--- config.mk ---
export PLATFORM = asap7
export DESIGN_NAME = mix_sequencer
export DESIGN_NICKNAME = d
export VERILOG_FILES = /design/src/rtl/mix_sequencer.sv
export SDC_FILE = /design/constraint.sdc
export NUM_CORES = 1
export LEC_CHECK = 0
export BUFFER_PORTS_ARGS = -buffer_cell BUFx2_ASAP7_75t_R
export CAP_MARGIN = 15
export CELL_PAD_IN_SITES_DETAIL_PLACEMENT = 1
export CELL_PAD_IN_SITES_GLOBAL_PLACEMENT = 1
export CORE_ASPECT_RATIO = 1.75
export CORE_UTILIZATION = 45
export CORNER = WC
export CTS_BUF_LIST = BUFx4_ASAP7_75t_R BUFx8_ASAP7_75t_R BUFx16f_ASAP7_75t_R
export DETAILED_ROUTE_END_ITERATION = 10
export MAX_ROUTING_LAYER = M5
export PLACE_DENSITY_LB_ADDON = 0.1
export SETUP_SLACK_MARGIN = 10.0
export SLEW_MARGIN = 20
export SYNTH_ARGS = -nofsm -noshare
export SYNTH_HDL_FRONTEND = slang
export SYNTH_SLANG_ARGS = --single-unit
--- constraint.sdc ---
# times in ps, capacitances in fF
create_clock -name clk_i -period 1607 [get_ports clk_i]
set_input_delay 160.7 -clock clk_i [delete_from_list [all_inputs] [get_ports clk_i]]
set_output_delay 160.7 -clock clk_i [all_outputs]
set_load 1 [all_outputs]
--- src/rtl/mix_sequencer.sv ---
// Time-multiplexed voice mixer: fetches each unmuted voice, scales it by its
// envelope on a shared multiplier, splits it onto filter/bypass buses, runs the
// external filter, applies master volume and emits one audio sample per frame.
module mix_sequencer #(
  parameter int unsigned NUM_VOICES = 3,
  parameter int unsigned WAVE_W     = 10,
  parameter int unsigned ENV_W      = 8,
  parameter int unsigned ACC_W      = 14,
  parameter int unsigned VOL_W      = 8,
  parameter int unsigned MULT_A_W   = 24,
  parameter int unsigned MULT_B_W   = 16,
  localparam int unsigned IDX_W     = (NUM_VOICES > 1) ? $clog2(NUM_VOICES) : 1,
  localparam int unsigned PROD_W    = MULT_A_W + MULT_B_W
) (
  input  logic                     clk_i,
  input  logic                     rst_i,
  input  logic                     sample_tick_i,
  output logic                     voice_req_o,
  output logic [IDX_W-1:0]         voice_idx_o,
  input  logic                     voice_ack_i,
  input  logic signed [WAVE_W-1:0] voice_wave_i,
  input  logic [ENV_W-1:0]         env_i,
  input  logic [NUM_VOICES-1:0]    mute_i,
  input  logic [NUM_VOICES-1:0]    filt_route_i,
  output logic                     mult_start_o,
  output logic [MULT_A_W-1:0]      mult_a_o,
  output logic [MULT_B_W-1:0]      mult_b_o,
  input  logic                     mult_ready_i,
  input  logic signed [PROD_W-1:0] mult_prod_i,
  output logic                     filt_start_o,
  output logic [ACC_W-1:0]         filt_in_o,
  input  logic                     filt_ready_i,
  input  logic signed [ACC_W-1:0]  filt_out_i,
  input  logic [VOL_W-1:0]         volume_i,
  output logic signed [ACC_W-1:0]  audio_o,
  output logic                     audio_valid_o,
  output logic                     overrun_o
);

  localparam logic [ACC_W-1:0] ACC_MAX = {1'b0, {(ACC_W-1){1'b1}}};
  localparam logic [ACC_W-1:0] ACC_MIN = {1'b1, {(ACC_W-1){1'b0}}};

  typedef enum logic [2:0] {S_IDLE, S_FETCH, S_VMUL, S_NEXT, S_FILT, S_VOL, S_DONE} state_t;

  // Clamp a wide signed value into the accumulator range.
  function automatic logic [ACC_W-1:0] sat_acc(input logic [PROD_W-1:0] v);
    logic [PROD_W-ACC_W:0] top;
    top = v[PROD_W-1:ACC_W-1];
    if ((&top) || !(|top)) return v[ACC_W-1:0];
    return v[PROD_W-1] ? ACC_MIN : ACC_MAX;
  endfunction

  // Saturating add of two accumulator-width values.
  function automatic logic [ACC_W-1:0] sat_add(input logic [ACC_W-1:0] a, input logic [ACC_W-1:0] b);
    logic [ACC_W:0] s;
    s = {a[ACC_W-1], a} + {b[ACC_W-1], b};
    if (s[ACC_W] != s[ACC_W-1]) return s[ACC_W] ? ACC_MIN : ACC_MAX;
    return s[ACC_W-1:0];
  endfunction

  // Lowest unmuted voice at or above 'from'; MSB flags whether one exists.
  function automatic logic [IDX_W:0] find_voice(input logic [NUM_VOICES-1:0] mute, input int from);
    logic             found;
    logic [IDX_W-1:0] idx;
    found = 1'b0;
    idx   = '0;
    for (int i = int'(NUM_VOICES) - 1; i >= 0; i--) begin
      if (i >= from && !mute[i]) begin
        found = 1'b1;
        idx   = IDX_W'(i);
      end
    end
    return {found, idx};
  endfunction

  state_t                r_state, w_state_n;
  logic [IDX_W-1:0]      r_idx, w_idx_n;
  logic                  r_voice_req, w_voice_req_n;
  logic                  r_mult_start, w_mult_start_n;
  logic [MULT_A_W-1:0]   r_mult_a, w_mult_a_n;
  logic [MULT_B_W-1:0]   r_mult_b, w_mult_b_n;
  logic                  r_filt_start, w_filt_start_n;
  logic [ACC_W-1:0]      r_filt_in, w_filt_in_n;
  logic [ACC_W-1:0]      r_filt_acc, w_filt_acc_n;
  logic [ACC_W-1:0]      r_byp_acc, w_byp_acc_n;
  logic                  r_route_cur, w_route_cur_n;
  logic                  r_route_any, w_route_any_n;
  logic [ACC_W-1:0]      r_audio, w_audio_n;
  logic                  r_audio_valid, w_audio_valid_n;
  logic                  r_overrun, w_overrun_n;

  logic [IDX_W:0]        w_first, w_next;
  logic [ACC_W-1:0]      w_term, w_vol_prod, w_mix;

  assign w_first    = find_voice(mute_i, 0);
  assign w_next     = find_voice(mute_i, int'(r_idx) + 1);
  assign w_term     = sat_acc(mult_prod_i >>> ENV_W);
  assign w_vol_prod = sat_acc(mult_prod_i >>> VOL_W);
  assign w_mix      = sat_add(filt_out_i, r_byp_acc);

  // State and datapath registers.
  always_ff @(posedge clk_i or posedge rst_i) begin
    if (rst_i) begin
      r_state       <= S_IDLE;
      r_idx         <= '0;
      r_voice_req   <= 1'b0;
      r_mult_start  <= 1'b0;
      r_mult_a      <= '0;
      r_mult_b      <= '0;
      r_filt_start  <= 1'b0;
      r_filt_in     <= '0;
      r_filt_acc    <= '0;
      r_byp_acc     <= '0;
      r_route_cur   <= 1'b0;
      r_route_any   <= 1'b0;
      r_audio       <= '0;
      r_audio_valid <= 1'b0;
      r_overrun     <= 1'b0;
    end else begin
      r_state       <= w_state_n;
      r_idx         <= w_idx_n;
      r_voice_req   <= w_voice_req_n;
      r_mult_start  <= w_mult_start_n;
      r_mult_a      <= w_mult_a_n;
      r_mult_b      <= w_mult_b_n;
      r_filt_start  <= w_filt_start_n;
      r_filt_in     <= w_filt_in_n;
      r_filt_acc    <= w_filt_acc_n;
      r_byp_acc     <= w_byp_acc_n;
      r_route_cur   <= w_route_cur_n;
      r_route_any   <= w_route_any_n;
      r_audio       <= w_audio_n;
      r_audio_valid <= w_audio_valid_n;
      r_overrun     <= w_overrun_n;
    end
  end

  // Next-state and next-output logic; strobes default low so they pulse once.
  always_comb begin
    w_state_n       = r_state;
    w_idx_n         = r_idx;
    w_voice_req_n   = r_voice_req;
    w_mult_start_n  = 1'b0;
    w_mult_a_n      = r_mult_a;
    w_mult_b_n      = r_mult_b;
    w_filt_start_n  = 1'b0;
    w_filt_in_n     = r_filt_in;
    w_filt_acc_n    = r_filt_acc;
    w_byp_acc_n     = r_byp_acc;
    w_route_cur_n   = r_route_cur;
    w_route_any_n   = r_route_any;
    w_audio_n       = r_audio;
    w_audio_valid_n = 1'b0;
    w_overrun_n     = r_overrun | (sample_tick_i && (r_state != S_IDLE));

    case (r_state)
      S_IDLE: begin
        if (sample_tick_i) begin
          w_filt_acc_n  = '0;
          w_byp_acc_n   = '0;
          w_route_any_n = 1'b0;
          if (w_first[IDX_W]) begin
            w_idx_n       = w_first[IDX_W-1:0];
            w_voice_req_n = 1'b1;
            w_state_n     = S_FETCH;
          end else begin
            w_state_n     = S_FILT;
          end
        end
      end
      S_FETCH: begin
        if (voice_ack_i) begin
          w_voice_req_n  = 1'b0;
          w_route_cur_n  = filt_route_i[r_idx];
          w_mult_start_n = 1'b1;
          w_mult_a_n     = {{(MULT_A_W-WAVE_W){voice_wave_i[WAVE_W-1]}}, voice_wave_i};
          w_mult_b_n     = {{(MULT_B_W-ENV_W){1'b0}}, env_i};
          w_state_n      = S_VMUL;
        end
      end
      S_VMUL: begin
        if (mult_ready_i) begin
          w_mult_a_n = '0;
          w_mult_b_n = '0;
          if (r_route_cur) begin
            w_filt_acc_n  = sat_add(r_filt_acc, w_term);
            w_route_any_n = 1'b1;
          end else begin
            w_byp_acc_n   = sat_add(r_byp_acc, w_term);
          end
          w_state_n = S_NEXT;
        end
      end
      S_NEXT: begin
        if (w_next[IDX_W]) begin
          w_idx_n       = w_next[IDX_W-1:0];
          w_voice_req_n = 1'b1;
          w_state_n     = S_FETCH;
        end else begin
          w_filt_start_n = r_route_any;
          w_filt_in_n    = r_route_any ? r_filt_acc : '0;
          w_state_n      = S_FILT;
        end
      end
      S_FILT: begin
        // Filter skipped entirely when nothing was routed to it.
        if (!r_route_any || filt_ready_i) begin
          w_filt_in_n    = '0;
          w_mult_start_n = 1'b1;
          w_mult_a_n     = r_route_any ? {{(MULT_A_W-ACC_W){w_mix[ACC_W-1]}}, w_mix}
                                       : {{(MULT_A_W-ACC_W){r_byp_acc[ACC_W-1]}}, r_byp_acc};
          w_mult_b_n     = {{(MULT_B_W-VOL_W){1'b0}}, volume_i};
          w_state_n      = S_VOL;
        end
      end
      S_VOL: begin
        if (mult_ready_i) begin
          w_mult_a_n      = '0;
          w_mult_b_n      = '0;
          w_audio_n       = w_vol_prod;
          w_audio_valid_n = 1'b1;
          w_state_n       = S_DONE;
        end
      end
      S_DONE: begin
        w_state_n = S_IDLE;
      end
      default: begin
        w_state_n = S_IDLE;
      end
    endcase
  end

  assign voice_req_o   = r_voice_req;
  assign voice_idx_o   = r_idx;
  assign mult_start_o  = r_mult_start;
  assign mult_a_o      = r_mult_a;
  assign mult_b_o      = r_mult_b;
  assign filt_start_o  = r_filt_start;
  assign filt_in_o     = r_filt_in;
  assign audio_o       = r_audio;
  assign audio_valid_o = r_audio_valid;
  assign overrun_o     = r_overrun;

endmodule

Yosys cells after proc, flatten, opt, wreduce, memory -nomap -nowiden --
Index checks and enable logic that the tools add are counted.
Operators by class: reduce and logical (&&, ||, !) cells 30, magnitude comparators 4, bitwise gates (word level) 1, shifts and indexed selects 0, $mul 0, equal/unequal tests 19, add/subtract/negate cells 4, div/mod/pow operators 0, multiplexer cells 84
Operators by type and width (number):
- $mux W14 | 20
- $mux W24 | 4
- $pmux W14 S2 | 3
- $pmux W24 S3 | 1
- $mux W16 | 3
- $pmux W16 S3 | 1
- $add A14 B14 Y15 | 3
- $mux W1 | 30
- $mux W3 | 7
- $ne A2 B2 Y1 const B | 10
- $reduce_and A19 Y1 | 1
- $reduce_or A19 Y1 | 1
- $mux W2 | 9
- $pmux W3 S6 | 1
- $reduce_and A4 Y1 | 4
- $reduce_and A5 Y1 | 2
- $reduce_bool A3 Y1 | 3
- $eq A3 B2 Y1 const B | 2
- $eq A3 B3 Y1 const B | 2
- $ge A1 B3 Y1 const A | 2
- $reduce_bool A2 Y1 | 3
- $logic_not A1 Y1 | 5
- $logic_and A1 B1 Y1 | 4
- $pmux W1 S2 | 2
- other kinds (15) | 19
Word-level totals: input port bits 92, memories kept 0, bits in writable memories 0, latch bits 0, register bits 108, memory bits (read-only) 0

Longest topological paths before layout --
Gate-level depths: netlist of run 1.
depth after elaboration 15, mapped depth 24, depth with buffers taken out 22

Worst setup path before layout of run 1 --
No wires, ideal clock.
kind input to register, start point input mult_prod_i[30], end point register r_filt_acc[12], stages 23, path slack 356.8 ps, arrival time 1215.6 ps, required time 1572.4 ps, cells stage by stage OR4x1 OR5x1 OR3x1 AND3x2 BUFx6f OA21x2 OA33x2 AO221x1 OA211x2 OAI21x1 AND3x1 OA21x2 MAJx2 FAx1 AND2x2 INVx1 AND2x2 AND2x2 AND2x2 AND4x1 AO21x1 OR3x1 OA31x2
On the way: word-level cells in the longest chain between the ends 15, elaborated cells on any way between the ends 18, those cells by class add/sub (1); eq/ne (1); mux (12); reduce/logical (4)
Ends and longest elaborated chain:
- from (decl) | RTL line 29 | input logic signed [PROD_W-1:0] mult_prod_i,
- $reduce_or A19 Y1 | RTL line 49 | if ((&top) || !(|top)) return v[ACC_W-1:0];
- $logic_not A1 Y1 | RTL line 49
- $logic_or A1 B1 Y1 (*) | RTL line 49
- $mux W1 (*) | RTL line 49
- $mux W14 (*) | RTL line 50 | return v[PROD_W-1] ? ACC_MIN : ACC_MAX;
- $add A14 B14 Y15 (*) | RTL line 56 | s = {a[ACC_W-1], a} + {b[ACC_W-1], b};
- $ne A1 B1 Y1 | RTL line 57 | if (s[ACC_W] != s[ACC_W-1]) return s[ACC_W] ? ACC_MIN : ACC_MAX;
- $mux W1 | RTL line 57
- $mux W1 | RTL line 185 | if (r_route_cur) begin
- $mux W1 | RTL line 182 | if (mult_ready_i) begin
- $mux W1 | RTL line 156 | case (r_state)
- $mux W14 (*) | RTL line 58 | return s[ACC_W-1:0];
- $mux W14 (*) | RTL line 185
- $mux W14 (*) | RTL line 182
- $pmux W14 S2 (*) | RTL line 156
- to (signal assigned) | RTL line 128 | r_filt_acc <= w_filt_acc_n;
- to (decl) | RTL line 84 | logic [ACC_W-1:0] r_filt_acc, w_filt_acc_n;
Mark *: on every way between the ends. The rest lies on a longest branch, timed or not. The select of a mux whose other input is x is not followed. A chain may end at the register's enable or synchronous reset.

Worst setup path after layout of run 1 --
start point input mult_prod_i[39], end point register r_filt_acc[12]
On the way: word-level cells in the longest chain between the ends 15, elaborated cells on any way between the ends 19, those cells by class add/sub (1); eq/ne (1); mux (13); reduce/logical (4)
Ends and longest elaborated chain (RTL line):
- $reduce_or A19 Y1 | 49
- $logic_not A1 Y1 | 49
- $logic_or A1 B1 Y1 | 49
- $mux W1 | 49
- $mux W14 (*) | 50
- $add A14 B14 Y15 (*) | 56
- $ne A1 B1 Y1 | 57
- $mux W1 | 57
- $mux W1 | 185
- $mux W1 | 182
- $mux W1 | 156
- $mux W14 (*) | 58
- $mux W14 (*) | 185
- $mux W14 (*) | 182
- $pmux W14 S2 (*) | 156
Marks and branches as above.

==> results.txt, run 1 <==
The fraction of post-synthesis cell area in the top cell type by area was 0.300; the placeable core area was 249 sq um. In this run the most used layer during global routing was M3. Setup violations remaining at the end of the flow were counted as 0. For the final routed database, the setup TNS stands at 0 ps. After detailed routing, the M3 layer carries 1.72 mm of wire.

The quantity of I/O buffers inserted on ports is 150, and the hold path depth is 1. The proportion of synthesized flip-flops having asynchronous set or reset was 1.00; the wire length on M4 was 186 um. The path class of the tightest hold or removal check is flop to flop. The run gives 103 ps as the worst-skew pair later-pin latency.

Max-cap violations in this run came to 0. Dividing the synthesized area by the synthesized cell count gives 0.125 sq um. Once detailed placement completed, the half-perimeter wirelength came to 2.40 mm. INVx1 is the most common cell in the netlist.

For the number of global-route vias before repair, the log shows 8,633. Relative to the synthesized area, the layout overhead comes to 14.6%. The logs give 0.273 for the M3 track demand over resource in global routing and 1,871 for the filler cell count in the final layout.

The first-pass GRT wire length is 4.53 mm, and the endpoint arrival time on the critical path is 1421 ps. Power spread over the standard cell area amounts to 2780 nW/um^2. TritonCTS built the clock tree.

The H-tree was split into 3 levels. The number of antenna diodes in the final layout is 0. The root buffer cell chosen for the clock tree is BUFx4.

Mean routed wirelength per cell: 2.35 um. Gates resized during post-CTS repair numbered 0. The synthesized netlist contains 43 unique library cells.

After global routing the overflow that remains totals 0. DFFASRHQNx1 takes more of the synthesized area than any other cell. For the finished layout, the period the worst path requires is 1348 ps. At the end of routability-driven placement, the weighted congestion stood at 0.605.

The critical-path maximum fanout was 20. The tools report the overall global routing resource usage as 0.146. Setup repair after global routing left no endpoint under its margin. On the final layout, the worst clock skew is 6.74 ps. The run gives 2 as the deepest clock path buffer count. The startpoint identified for the worst register-to-register timing path is r_byp_acc[0]$_DFFE_PP0P_.

The cell count after synthesis came out at 913. The post-CTS setup buffer count is 0. The final route contains 8,855 vias. For the worst ir drop on vdd, the log shows 0.000770 V.

The maximum clock frequency is 0.742 GHz, and the design area is 130 sq um. In this run the most critical hold path is launched from filt_in_o[3]$_DFFE_PP0P_. The logs give 114 sq um for the post-synthesis instance area and 0 for the post-route antenna net violation count. The worst setup path is launched from an input port. For the count of final hold-check violations, the log shows 0. The tools report the total number of clock tree sinks as 90. The M2 usage in global routing was 0.209; the iteration count of the initial detailed-routing pass was 4. Counting cells, the worst reg-to-reg path comes to 22. Dividing the detail-routed via count by the number of cells gives 7.00.

The portion of the clock cycle consumed by the worst path in the final layout was 0.839; the number of synthesis warnings was 1. For this run, design rule violations remaining after detail routing come to 0. Sorting the synthesized cells by area gives the leading types as DFFASRHQNx1 30%, AO21x1 5.8%, NAND2x1 5.4%.

Summing all placed instances gives a cell area of 129 sq um. The most frequently used flop master after synthesis is DFFASRHQNx1. STA puts the critical path data required time at 1680 ps. The sink of the worst hold path is filt_in_o[3]$_DFFE_PP0P_.

Cell row count: 77. The global-route M4 utilization was 0.0257. The flow ran to the end, and the final reports show no timing, DRC or antenna violations. The sequential element share of the synthesized area is 0.300.

The maximum number of pins on one net before global-route repair was 64. Measured along the x axis, the die boundary spans 14.0 um. The worst setup path is captured at a flop. 167 I/O pins were placed. The run gives 257 as the initial DRC count. Clock-pin slew was measured on the worst setup and hold paths at 42 ps. Counting instances in the post-synthesis netlist gives the leading cell types as 127 x INVx1, 90 x DFFASRHQNx1, 76 x AO21x1. In the final routing, the length of wire on M2 measures 998 um. At the pin with the least slew margin, the transition time is 239 ps.

The worst register-to-register path ends at mult_a_o[0]$_DFFE_PP0P_. Die outline area: 323 sq um. The run gives 1,206 as the count of nets after finishing. The count of hold buffers inserted by post-cts repair came out at 0. The analysis attributes to cell leakage a power of 1300 nW.

The chip height came out at 23.0 um. Summed over all layers, the routed wires come to 2.97 mm. Across all register-to-register paths, the minimum setup slack is 478 ps. Buffers inserted during clock tree synthesis total 9. The starting utilization of the core area was 0.456. Path type of the worst setup path: input port to flop.

The max-slew violation total from the final report was 0. The share of final-layout standard cells stronger than drive strength 1 was 0.342; the worst slew margin relative to its limit was 0.254. Synthesis inferred 90 register bits.
-- routing by layer --
metal | vias up | share of wire
M1 | 3402 | -
M5 | 0 | 0.025
M6 | 0 | 0
M7 | - | 0
M4 | 69 | 0.063
M3 | 371 | 0.58
M2 | 5013 | 0.34
-- critical path, stage by stage --
cell and delay [ps]:
BUFx2 31, OR4x1 52, OR5x1 84, OR3x1 95
AND3x2 94, OA21x2 53, OA33x2 60, AO221x1 50
OA211x2 68, OAI21x1 39, AND3x1 59, OA21x2 41
MAJx2 38, FAx1 109, AND2x2 69, INVx1 35
AND2x2 59, AND2x2 45, AND2x2 33, AND4x1 45
AO21x1 26, OR3x1 24, OA31x2 39
-- power breakdown --
part           internal, W   total, W  switching (W)
combinational     0.000112   0.000225       0.000111
clock            0.0000109  0.0000301      0.0000191
sequential       0.0000803   0.000108      0.0000273
total             0.000204   0.000363       0.000158
-- sequential cells by signal, summed over array words and instances, names as in the netlist --
| signal | flops |
|---|---|
| r_route_any | 1 |
| voice_idx_o | 2 |
| r_state | 3 |
| r_route_cur | 1 |
| audio_valid_o | 1 |
| mult_a_o | 14 |
| mult_b_o | 8 |
| overrun_o | 1 |
| filt_in_o | 14 |
| audio_o | 14 |
| voice_req_o | 1 |
| mult_start_o | 1 |
| r_byp_acc | 14 |
| filt_start_o | 1 |
| r_filt_acc | 14 |
-- cells by family (layout without fill, tap and decap cells) --
group,after synthesis,count (layout),share of synthesized area
fa+ha+maj,34,34,0.0444
simple gates,254,254,0.203
compound gates,289,289,0.293
flops,90,90,0.300
other cells,2,98,0.000769
buf+inv,200,302,0.0969
xor+xnor,44,44,0.0621
-- how the worst max path moves through the flow --
| stage | startpoint | to | slack [ps] |
|---|---|---|---|
| 2_1_floorplan | mult_prod_i[30] | r_filt_acc[12]$_DFFE_PP0P_ | 357 |
| 3_3_place_gp | mult_prod_i[39] | r_filt_acc[12]$_DFFE_PP0P_ | 171 |
| 3_5_place_dp | mult_prod_i[39] | r_filt_acc[12]$_DFFE_PP0P_ | 166 |
| 4_1_cts | mult_prod_i[39] | r_filt_acc[12]$_DFFE_PP0P_ | 276 |
| 5_1_grt | mult_prod_i[39] | r_filt_acc[12]$_DFFE_PP0P_ | 239 |
| 6_report | mult_prod_i[39] | r_filt_acc[12]$_DFFE_PP0P_ | 259 |
-- metrics by stage --
step / power [W] / hold slack (ps) / worst slack [ps] / util / std cells
after CTS: 0.000365 / 81.8 / 276 / 0.523 / 1265
after global placement: 0.000332 / 81.7 / 171 / 0.516 / 1249
final: 0.000363 / 80.5 / 259 / 0.523 / 1265
after floorplan: 0.000296 / 79.0 / 357 / - / 1009
after detailed placement: 0.000335 / 82.3 / 166 / 0.516 / 1249
after global routing: 0.000380 / 82.4 / 239 / 0.523 / 1265
-- cells in the final DEF, fill, tap and decap left out, types with 39 or more instances in the layout --
master         n
INVx1        126
OR3x1         44
DFFASRHQNx1   90
AND2x2        43
NAND2x1       70
AND3x1        39
BUFx2        159
OAI21x1       42
TIEHIx1       90
AO21x1        75
OA21x2        53
-- cell type report --
class,instances,area (sq um),area share
clock inverter,6,0.685,0.00526
timing repair buffer,159,11.6,0.0889
tap,154,4.49,0.0345
multi-input combinational,621,68.5,0.525
clock buffer,10,1.09,0.00839
tie,98,4.29,0.0329
inverter,127,5.60,0.0430
sequential,90,34.1,0.262
(Power assumes the default switching activity.)
==> inputs of run 2 (changes only) <==
--- a/config.mk
+++ b/config.mk
@@ -10,7 +10,7 @@
 export CELL_PAD_IN_SITES_DETAIL_PLACEMENT = 1
 export CELL_PAD_IN_SITES_GLOBAL_PLACEMENT = 1
 export CORE_ASPECT_RATIO = 1.75
-export CORE_UTILIZATION = 45
+export CORE_UTILIZATION = 40
 export CORNER = WC
 export CTS_BUF_LIST = BUFx4_ASAP7_75t_R BUFx8_ASAP7_75t_R BUFx16f_ASAP7_75t_R
 export DETAILED_ROUTE_END_ITERATION = 10
==> constraint.sdc (replaced) <==
# times in ps, capacitances in fF
create_clock -name clk_i -period 1110 [get_ports clk_i]
set_input_delay 111 -clock clk_i [delete_from_list [all_inputs] [get_ports clk_i]]
set_output_delay 111 -clock clk_i [all_outputs]
set_load 1 [all_outputs]
==> results.txt, run 2 (synthesis results as in run 1) <==
The flow ran to the end, and the final reports show no timing, DRC or antenna violations. Worst-case setup margin in the final layout: 41.9 ps. During I/O placement, the number of pins put on the boundary was 167.

For the pin with the worst max-slew slack, the measured transition is 238 ps. The library cells used most frequently in the layout, excluding fill and tap cells, are 220 x BUFx2, 125 x INVx1, 90 x DFFASRHQNx1, 90 x TIEHIx1, 75 x AO21x1. The endpoint required time on the critical path is 1162 ps, and the critical-path maximum fanout is 5.

Post-route clock skew: 5.29 ps. Setup violations remaining at the end of the flow were counted as 0. Iteration count of the initial detailed-routing pass: 4. The chip height was 24.3 um; the placeable core area was 281 sq um. The overall global routing resource usage is 0.142. The sum of buffers and inverters on the critical path is 2, and the count of final hold-check violations is 0. The starting utilization of the core area was 0.405; the M3 track demand over resource in global routing was 0.261. The run gives 83 ps as the worst-skew pair later-pin latency. The tightest min-delay check is of the input port to flop type. The critical path goes through BUFx2 -> OR4x1 -> OR5x1 -> OR3x1 -> AND3x2 -> OA21x2 -> OA33x2 -> AO221x1 -> OA211x2 -> OAI21x1 -> AND3x2 -> OA21x2 -> MAJx2 -> FAx1 -> AND2x2 -> INVx2 -> AND2x4 -> AND2x4 -> AND2x4 -> AND4x1 -> AO21x1 -> OR3x1 -> OA31x2. For the leakage component of the power, the log shows 1450 nW. Post-layout utilization of the core: 0.490. Cell with the largest stage delay on the worst path: FAx1. The total of cells resized after clock tree synthesis was 0. The setup path with the least slack is of type input port to flop. The logs give 2 for the deepest clock path buffer count and 0 ps for the total negative slack for setup checks. TritonCTS built the clock tree.

The floorplan step defined a die boundary enclosing 358 sq um. The count of nets after finishing is 1,282. At the end of routability-driven placement, the weighted congestion stood at 0.633.

TritonCTS created 9 clock buffers. M3 is the most crowded layer. Maximum number of pins on one net before global-route repair: 58.

The mean routed wirelength per cell was 2.34 um; the endpoint arrival time on the critical path was 1121 ps. The most common cell after layout, fill and taps aside is BUFx2. The portion of the clock cycle consumed by the worst path in the final layout works out to 0.962. The total number of clock tree sinks came out at 90. In this run the horizontal extent of the chip is 14.7 um. After clock tree synthesis, the flow added hold-fix buffers numbering 0. The maximum clock frequency was 0.936 GHz; the time the worst path needs with I/O delays and setup was 1068 ps. After legalization and detailed placement, the total HPWL measured 2.61 mm.

The tools report the type of element launching the critical path as an input port. The family of cells with the greatest summed delay on the critical path is simple AND/OR/NAND/NOR gates. The total inserted antenna cells was 0; the max-slew violation total from the final report was 0. The M2 usage in global routing is 0.203. Total power for the finished layout comes to 0.000553 W. Before CTS, the worst setup slack after placement is -42.3 ps. The quantity of I/O buffers inserted on ports is 150.

After detailed routing, the number of vias per cell comes to 6.81. In this run the remaining antenna-violating nets after routing total 0. Summing over every cut layer, the via total after detailed routing is 9,206. The first-pass GRT wire length is 4.83 mm. The most numerous cell type found on the critical path is AND2x4. The number of global-route vias before repair is 9,235. Fill cells in the final layout number 2,108.

CTS built an H-tree with a depth of 3. The worst setup path is captured at a flop. In this run the power density over the cells is 4010 nW/um^2.

Setup repair after global routing left no endpoint under its margin. The tools report the post-CTS setup buffer count as 0. In this run the clock root is driven by a BUFx8. After detailed routing, the total wire length is 3.16 mm. The global-route M4 utilization is 0.0247, and the remaining design rule violation count is 0. The worst slew margin relative to its limit is 0.257, and the signed area change from the synthesized netlist to the final layout is 21.2%. The detailed router finished its first iteration with 142 violations. After clock tree synthesis, the clock-pin slew on the worst setup and hold paths is 28 ps.

The share of final-layout standard cells stronger than drive strength 1 was 0.386. For this run, the slowest stage of the critical path takes 97 ps. Summed over all layers, the global routing overflow is 0.

Across the VDD grid, the largest voltage drop is 0.00131 V. For flop-to-flop paths, the worst setup slack is 58 ps. Across the run, the number of max-cap violations was 0. For the cell row count, the log shows 82.
[run 2: final timing paths]
path	startpoint	endpoint	cells after the start
worst max-delay path	mult_prod_i[36]	r_filt_acc[12]$_DFFE_PP0P_	23
worst min-delay path	sample_tick_i	overrun_o$_DFF_PP0_	2
worst max register to register	r_byp_acc[0]$_DFFE_PP0P_	mult_a_o[5]$_DFFE_PP0P_	23
worst min register to register	filt_in_o[7]$_DFFE_PP0P_	filt_in_o[7]$_DFFE_PP0P_	1
max in group asynchronous	rst_i	audio_o[13]$_DFFE_PP0P_	3
min in group asynchronous	rst_i	filt_start_o$_DFF_PP0_	2
[run 2: cell type report]
type | instances | area [sq um] | area share
inverter | 127 | 5.61 | 0.0407
multi-input combinational | 621 | 68.7 | 0.498
tie | 98 | 4.29 | 0.0311
clock inverter | 7 | 1.05 | 0.00762
sequential | 90 | 34.1 | 0.248
tap | 164 | 4.78 | 0.0347
clock buffer | 9 | 1.57 | 0.0114
timing repair buffer | 235 | 17.7 | 0.128
[run 2: per-stage QoR]
| step | instances | hold WS, ps | cell area (sq um) |
|---|---|---|---|
| 2_1_floorplan | 1009 | 79.0 | 118 |
| 3_3_place_gp | 1333 | 81.9 | 135 |
| 3_5_place_dp | 1333 | 82.6 | 135 |
| 4_1_cts | 1349 | 61.3 | 138 |
| 5_1_grt | 1351 | 61.1 | 138 |
| 6_report | 1351 | 65.6 | 138 |
[run 2: where the power goes]
part            total, W  switching [W]  internal (W)
Clock          0.0000548      0.0000304     0.0000243
Combinational   0.000345       0.000169      0.000174
Sequential      0.000154      0.0000366      0.000117
Total           0.000553       0.000236      0.000315
[run 2: metal layers]
metal / routed length, um / part of all wire / vias to the layer above
M3: 1810 / 0.57 / 374
M1: - / - / 3554
M7: 0 / 0 / -
M5: 111 / 0.035 / 0
M4: 199 / 0.063 / 75
M2: 1030 / 0.33 / 5203
M6: 0 / 0 / 0
==> inputs of run 3 (changes only) <==
--- a/config.mk
+++ b/config.mk
@@ -10,10 +10,11 @@
 export CELL_PAD_IN_SITES_DETAIL_PLACEMENT = 1
 export CELL_PAD_IN_SITES_GLOBAL_PLACEMENT = 1
 export CORE_ASPECT_RATIO = 1.75
-export CORE_UTILIZATION = 40
+export CORE_UTILIZATION = 48
 export CORNER = WC
 export CTS_BUF_LIST = BUFx4_ASAP7_75t_R BUFx8_ASAP7_75t_R BUFx16f_ASAP7_75t_R
 export DETAILED_ROUTE_END_ITERATION = 10
+export GPL_ROUTABILITY_DRIVEN = 0
 export MAX_ROUTING_LAYER = M5
 export PLACE_DENSITY_LB_ADDON = 0.1
 export SETUP_SLACK_MARGIN = 10.0
==> constraint.sdc (replaced) <==
# times in ps, capacitances in fF
create_clock -name clk_i -period 1300 [get_ports clk_i]
set_input_delay 130 -clock clk_i [delete_from_list [all_inputs] [get_ports clk_i]]
set_output_delay 130 -clock clk_i [all_outputs]
set_load 1 [all_outputs]
==> results.txt, run 3 (synthesis results as in run 1) <==
Dividing the detail-routed wire length by the instance count gives 2.32 um. The run gives 60.7 ps as the post-route worst hold slack. The most common cell after layout, fill and taps aside is BUFx2.

The clock transition time at the flip-flop clock pins of the worst setup and hold paths works out to 42 ps. The portion of the clock cycle consumed by the worst path in the final layout was 0.947; the leakage component of the power was 1330 nW. The logs give 0 for the final setup violation count and 2.95 mm for the total wire length.

STA classifies the critical path startpoint as an input port. The finished cells cover 131 sq um. Setup repair after global routing left no endpoint under its margin.

In this run the standard cell core region covers 234 sq um. Family of cells with the greatest summed delay on the critical path: simple AND/OR/NAND/NOR gates. The flow ran to the end, and the final reports show no timing, DRC or antenna violations. After floorplanning, the core was divided into 75 placement rows.

The worst setup path is captured at a flop. Across the run, the number of max-cap violations was 0. The total number of vias is 8,917, and the top-level port count is 167.

The horizontal die dimension came out at 13.6 um. The post-route antenna net violation count was 0; the wire length on M3 was 1.71 mm. The number of global-route vias before repair is 8,775, and the count of final hold-check violations is 0. The run gives 0 as the max-slew violation total from the final report. Relative to the synthesized area, the layout overhead comes to 15.5%.

In the final routing, the length of wire on M2 measures 971 um. For the total inserted antenna cells, the log shows 0. Deepest clock path buffer count: 2. Detailed routing placed a total of 172 um of wire on M4. The count of hold buffers inserted by post-cts repair is 0, and the worst-skew pair later-pin latency is 102 ps. The H-tree generated during clock tree synthesis spans 3 levels. The total overflow left after global routing is 0.

The critical path in this run is classified as input port to flop. The total of cells resized after clock tree synthesis came out at 0. The reg-to-reg setup timing slack was 157 ps; the time the worst path needs with I/O delays and setup was 1231 ps.

The die is 22.4 um tall. The pre-antenna-repair detailed-routing pass consisted of 4 iterations. The total number of clock tree sinks is 90, and the stage delay of the slowest cell on the critical path is 124 ps.

The count of nets after finishing was 1,220; the sum of buffers and inverters on the critical path was 3. The via-per-instance ratio came out at 6.99. For the maximum clock frequency, the log shows 0.812 GHz. At the pin with the least slew margin, the transition time is 237 ps. TritonCTS built the clock tree. The run gives 1305 ps as the endpoint arrival time on the critical path. M3 track demand over resource in global routing: 0.288. The slowest stage of the critical path belongs to the cell FAx1. After detailed routing, the number of remaining DRC violations is 0. The top cell types in the final layout, fill and taps aside, are 172 x BUFx2, 126 x INVx1, 90 x DFFASRHQNx1, 90 x TIEHIx1, 75 x AO21x1. Entering global routing, the biggest net connects 64 pins. The most numerous cell type found on the critical path is AND2x2. The tools report the overall global routing resource usage as 0.155. On the final layout, the worst clock skew is 6.88 ps. M2 usage in global routing: 0.221.

In this run the cell area measured after placement is 129 sq um. The detailed placer's ending HPWL came out at 2.42 mm. The critical-path maximum fanout is 10, and the initial DRC count is 194. For the die outline area, the log shows 305 sq um. The worst hold path startpoint is sample_tick_i. The tools report the worst-case setup margin in the final layout as 68.6 ps. The global-route M4 utilization is 0.0216, and the placement-stage worst setup slack is -32.5 ps. Buffers inserted during clock tree synthesis total 9. Power density over the cells: 3450 nW/um^2. Once the clock tree was built, the setup fixing pass inserted 0 buffers. Type of the worst min-delay path: input port to flop. The total power draw is 0.000453 W.

The tree is rooted in a BUFx4. The tools report the first-pass GRT wire length as 4.53 mm. The critical path goes through BUFx2 -> OR4x1 -> OR5x1 -> OR3x1 -> BUFx2 -> AO21x1 -> AND2x2 -> NAND2x1 -> AO221x1 -> OA211x2 -> OAI21x1 -> AND3x1 -> OA21x2 -> MAJx2 -> FAx1 -> AND2x2 -> INVx1 -> AND2x2 -> AND2x2 -> AND2x2 -> AND4x1 -> AO21x1 -> OR3x1 -> OA31x2.

The run gives 0.486 as the starting utilization of the core area. The count of buffers added on input and output ports is 150. The startpoint of the most critical register-to-register path was r_byp_acc[0]$_DFFE_PP0P_. The most critical setup path has its startpoint at mult_prod_i[36].

Data on the critical path is required at its endpoint by 1373 ps. The total negative slack for setup checks is 0 ps, and the worst slew margin relative to its limit is 0.259. The worst ir drop on vdd is 0.000926 V, and the share of final-layout standard cells stronger than drive strength 1 is 0.350. The busiest layer in global routing is M3.
## run 3: cell count changes in the layout (fill, tap and decap cells not counted), moves of 3 or more
cell	change
BUFx8	-5
AND2x4	-3
BUFx2	-48
AND2x2	+3
INVx2	-3
BUFx6f	-6
BUFx3	-8
BUFx4	+9
## run 3: worst reg2reg max path: cells and delay by family (launching register included)
kind | cells | stage delay, ps
compound gates | 4 | 141
fa+ha+maj | 12 | 610
buf+inv | 4 | 109
flops | 1 | 108
simple gates | 2 | 143
## run 3: per-stage QoR
step,utilization,cells
floorplan,-,1009
global placement,0.553,1259
detailed placement,0.553,1259
CTS,0.561,1275
global route,0.561,1275
finish,0.561,1275
## run 3: path summary, 6_finish.rpt
check                                             end  depth (start not counted)
setup / recovery           r_filt_acc[12]$_DFFE_PP0P_                         24
max in group asynchronous  voice_idx_o[0]$_DFFE_PP0P_                          3
setup reg to reg              mult_a_o[0]$_DFFE_PP0P_                         22
hold reg to reg              filt_in_o[2]$_DFFE_PP0P_                          1
min in group asynchronous   filt_in_o[10]$_DFFE_PP0P_                          2
hold / removal                    overrun_o$_DFF_PP0_                          2
## run 3: routing by layer
metal,up-vias,share of wire
M7,-,0
M6,0,0
M2,5055,0.33
M1,3431,-
M4,81,0.058
M3,350,0.58
M5,0,0.034
## run 3: report_power, final
group          total (W)  switching (W)  internal, W  leakage [nW]
logic           0.000278       0.000138     0.000139          1100
registers       0.000134      0.0000342    0.0000994           200
clock network  0.0000415      0.0000228    0.0000187          31.9
total           0.000453       0.000195     0.000257          1330
## run 3: final cells by class
type                       count  area, sq um
tie                           98         4.29
clock buffer                  13         1.62
inverter                     127         5.60
sequential                    90         34.1
timing repair buffer         173         12.6
multi-input combinational    621         68.5
fill                        1833          103
clock inverter                 3        0.248
tap                          150         4.37
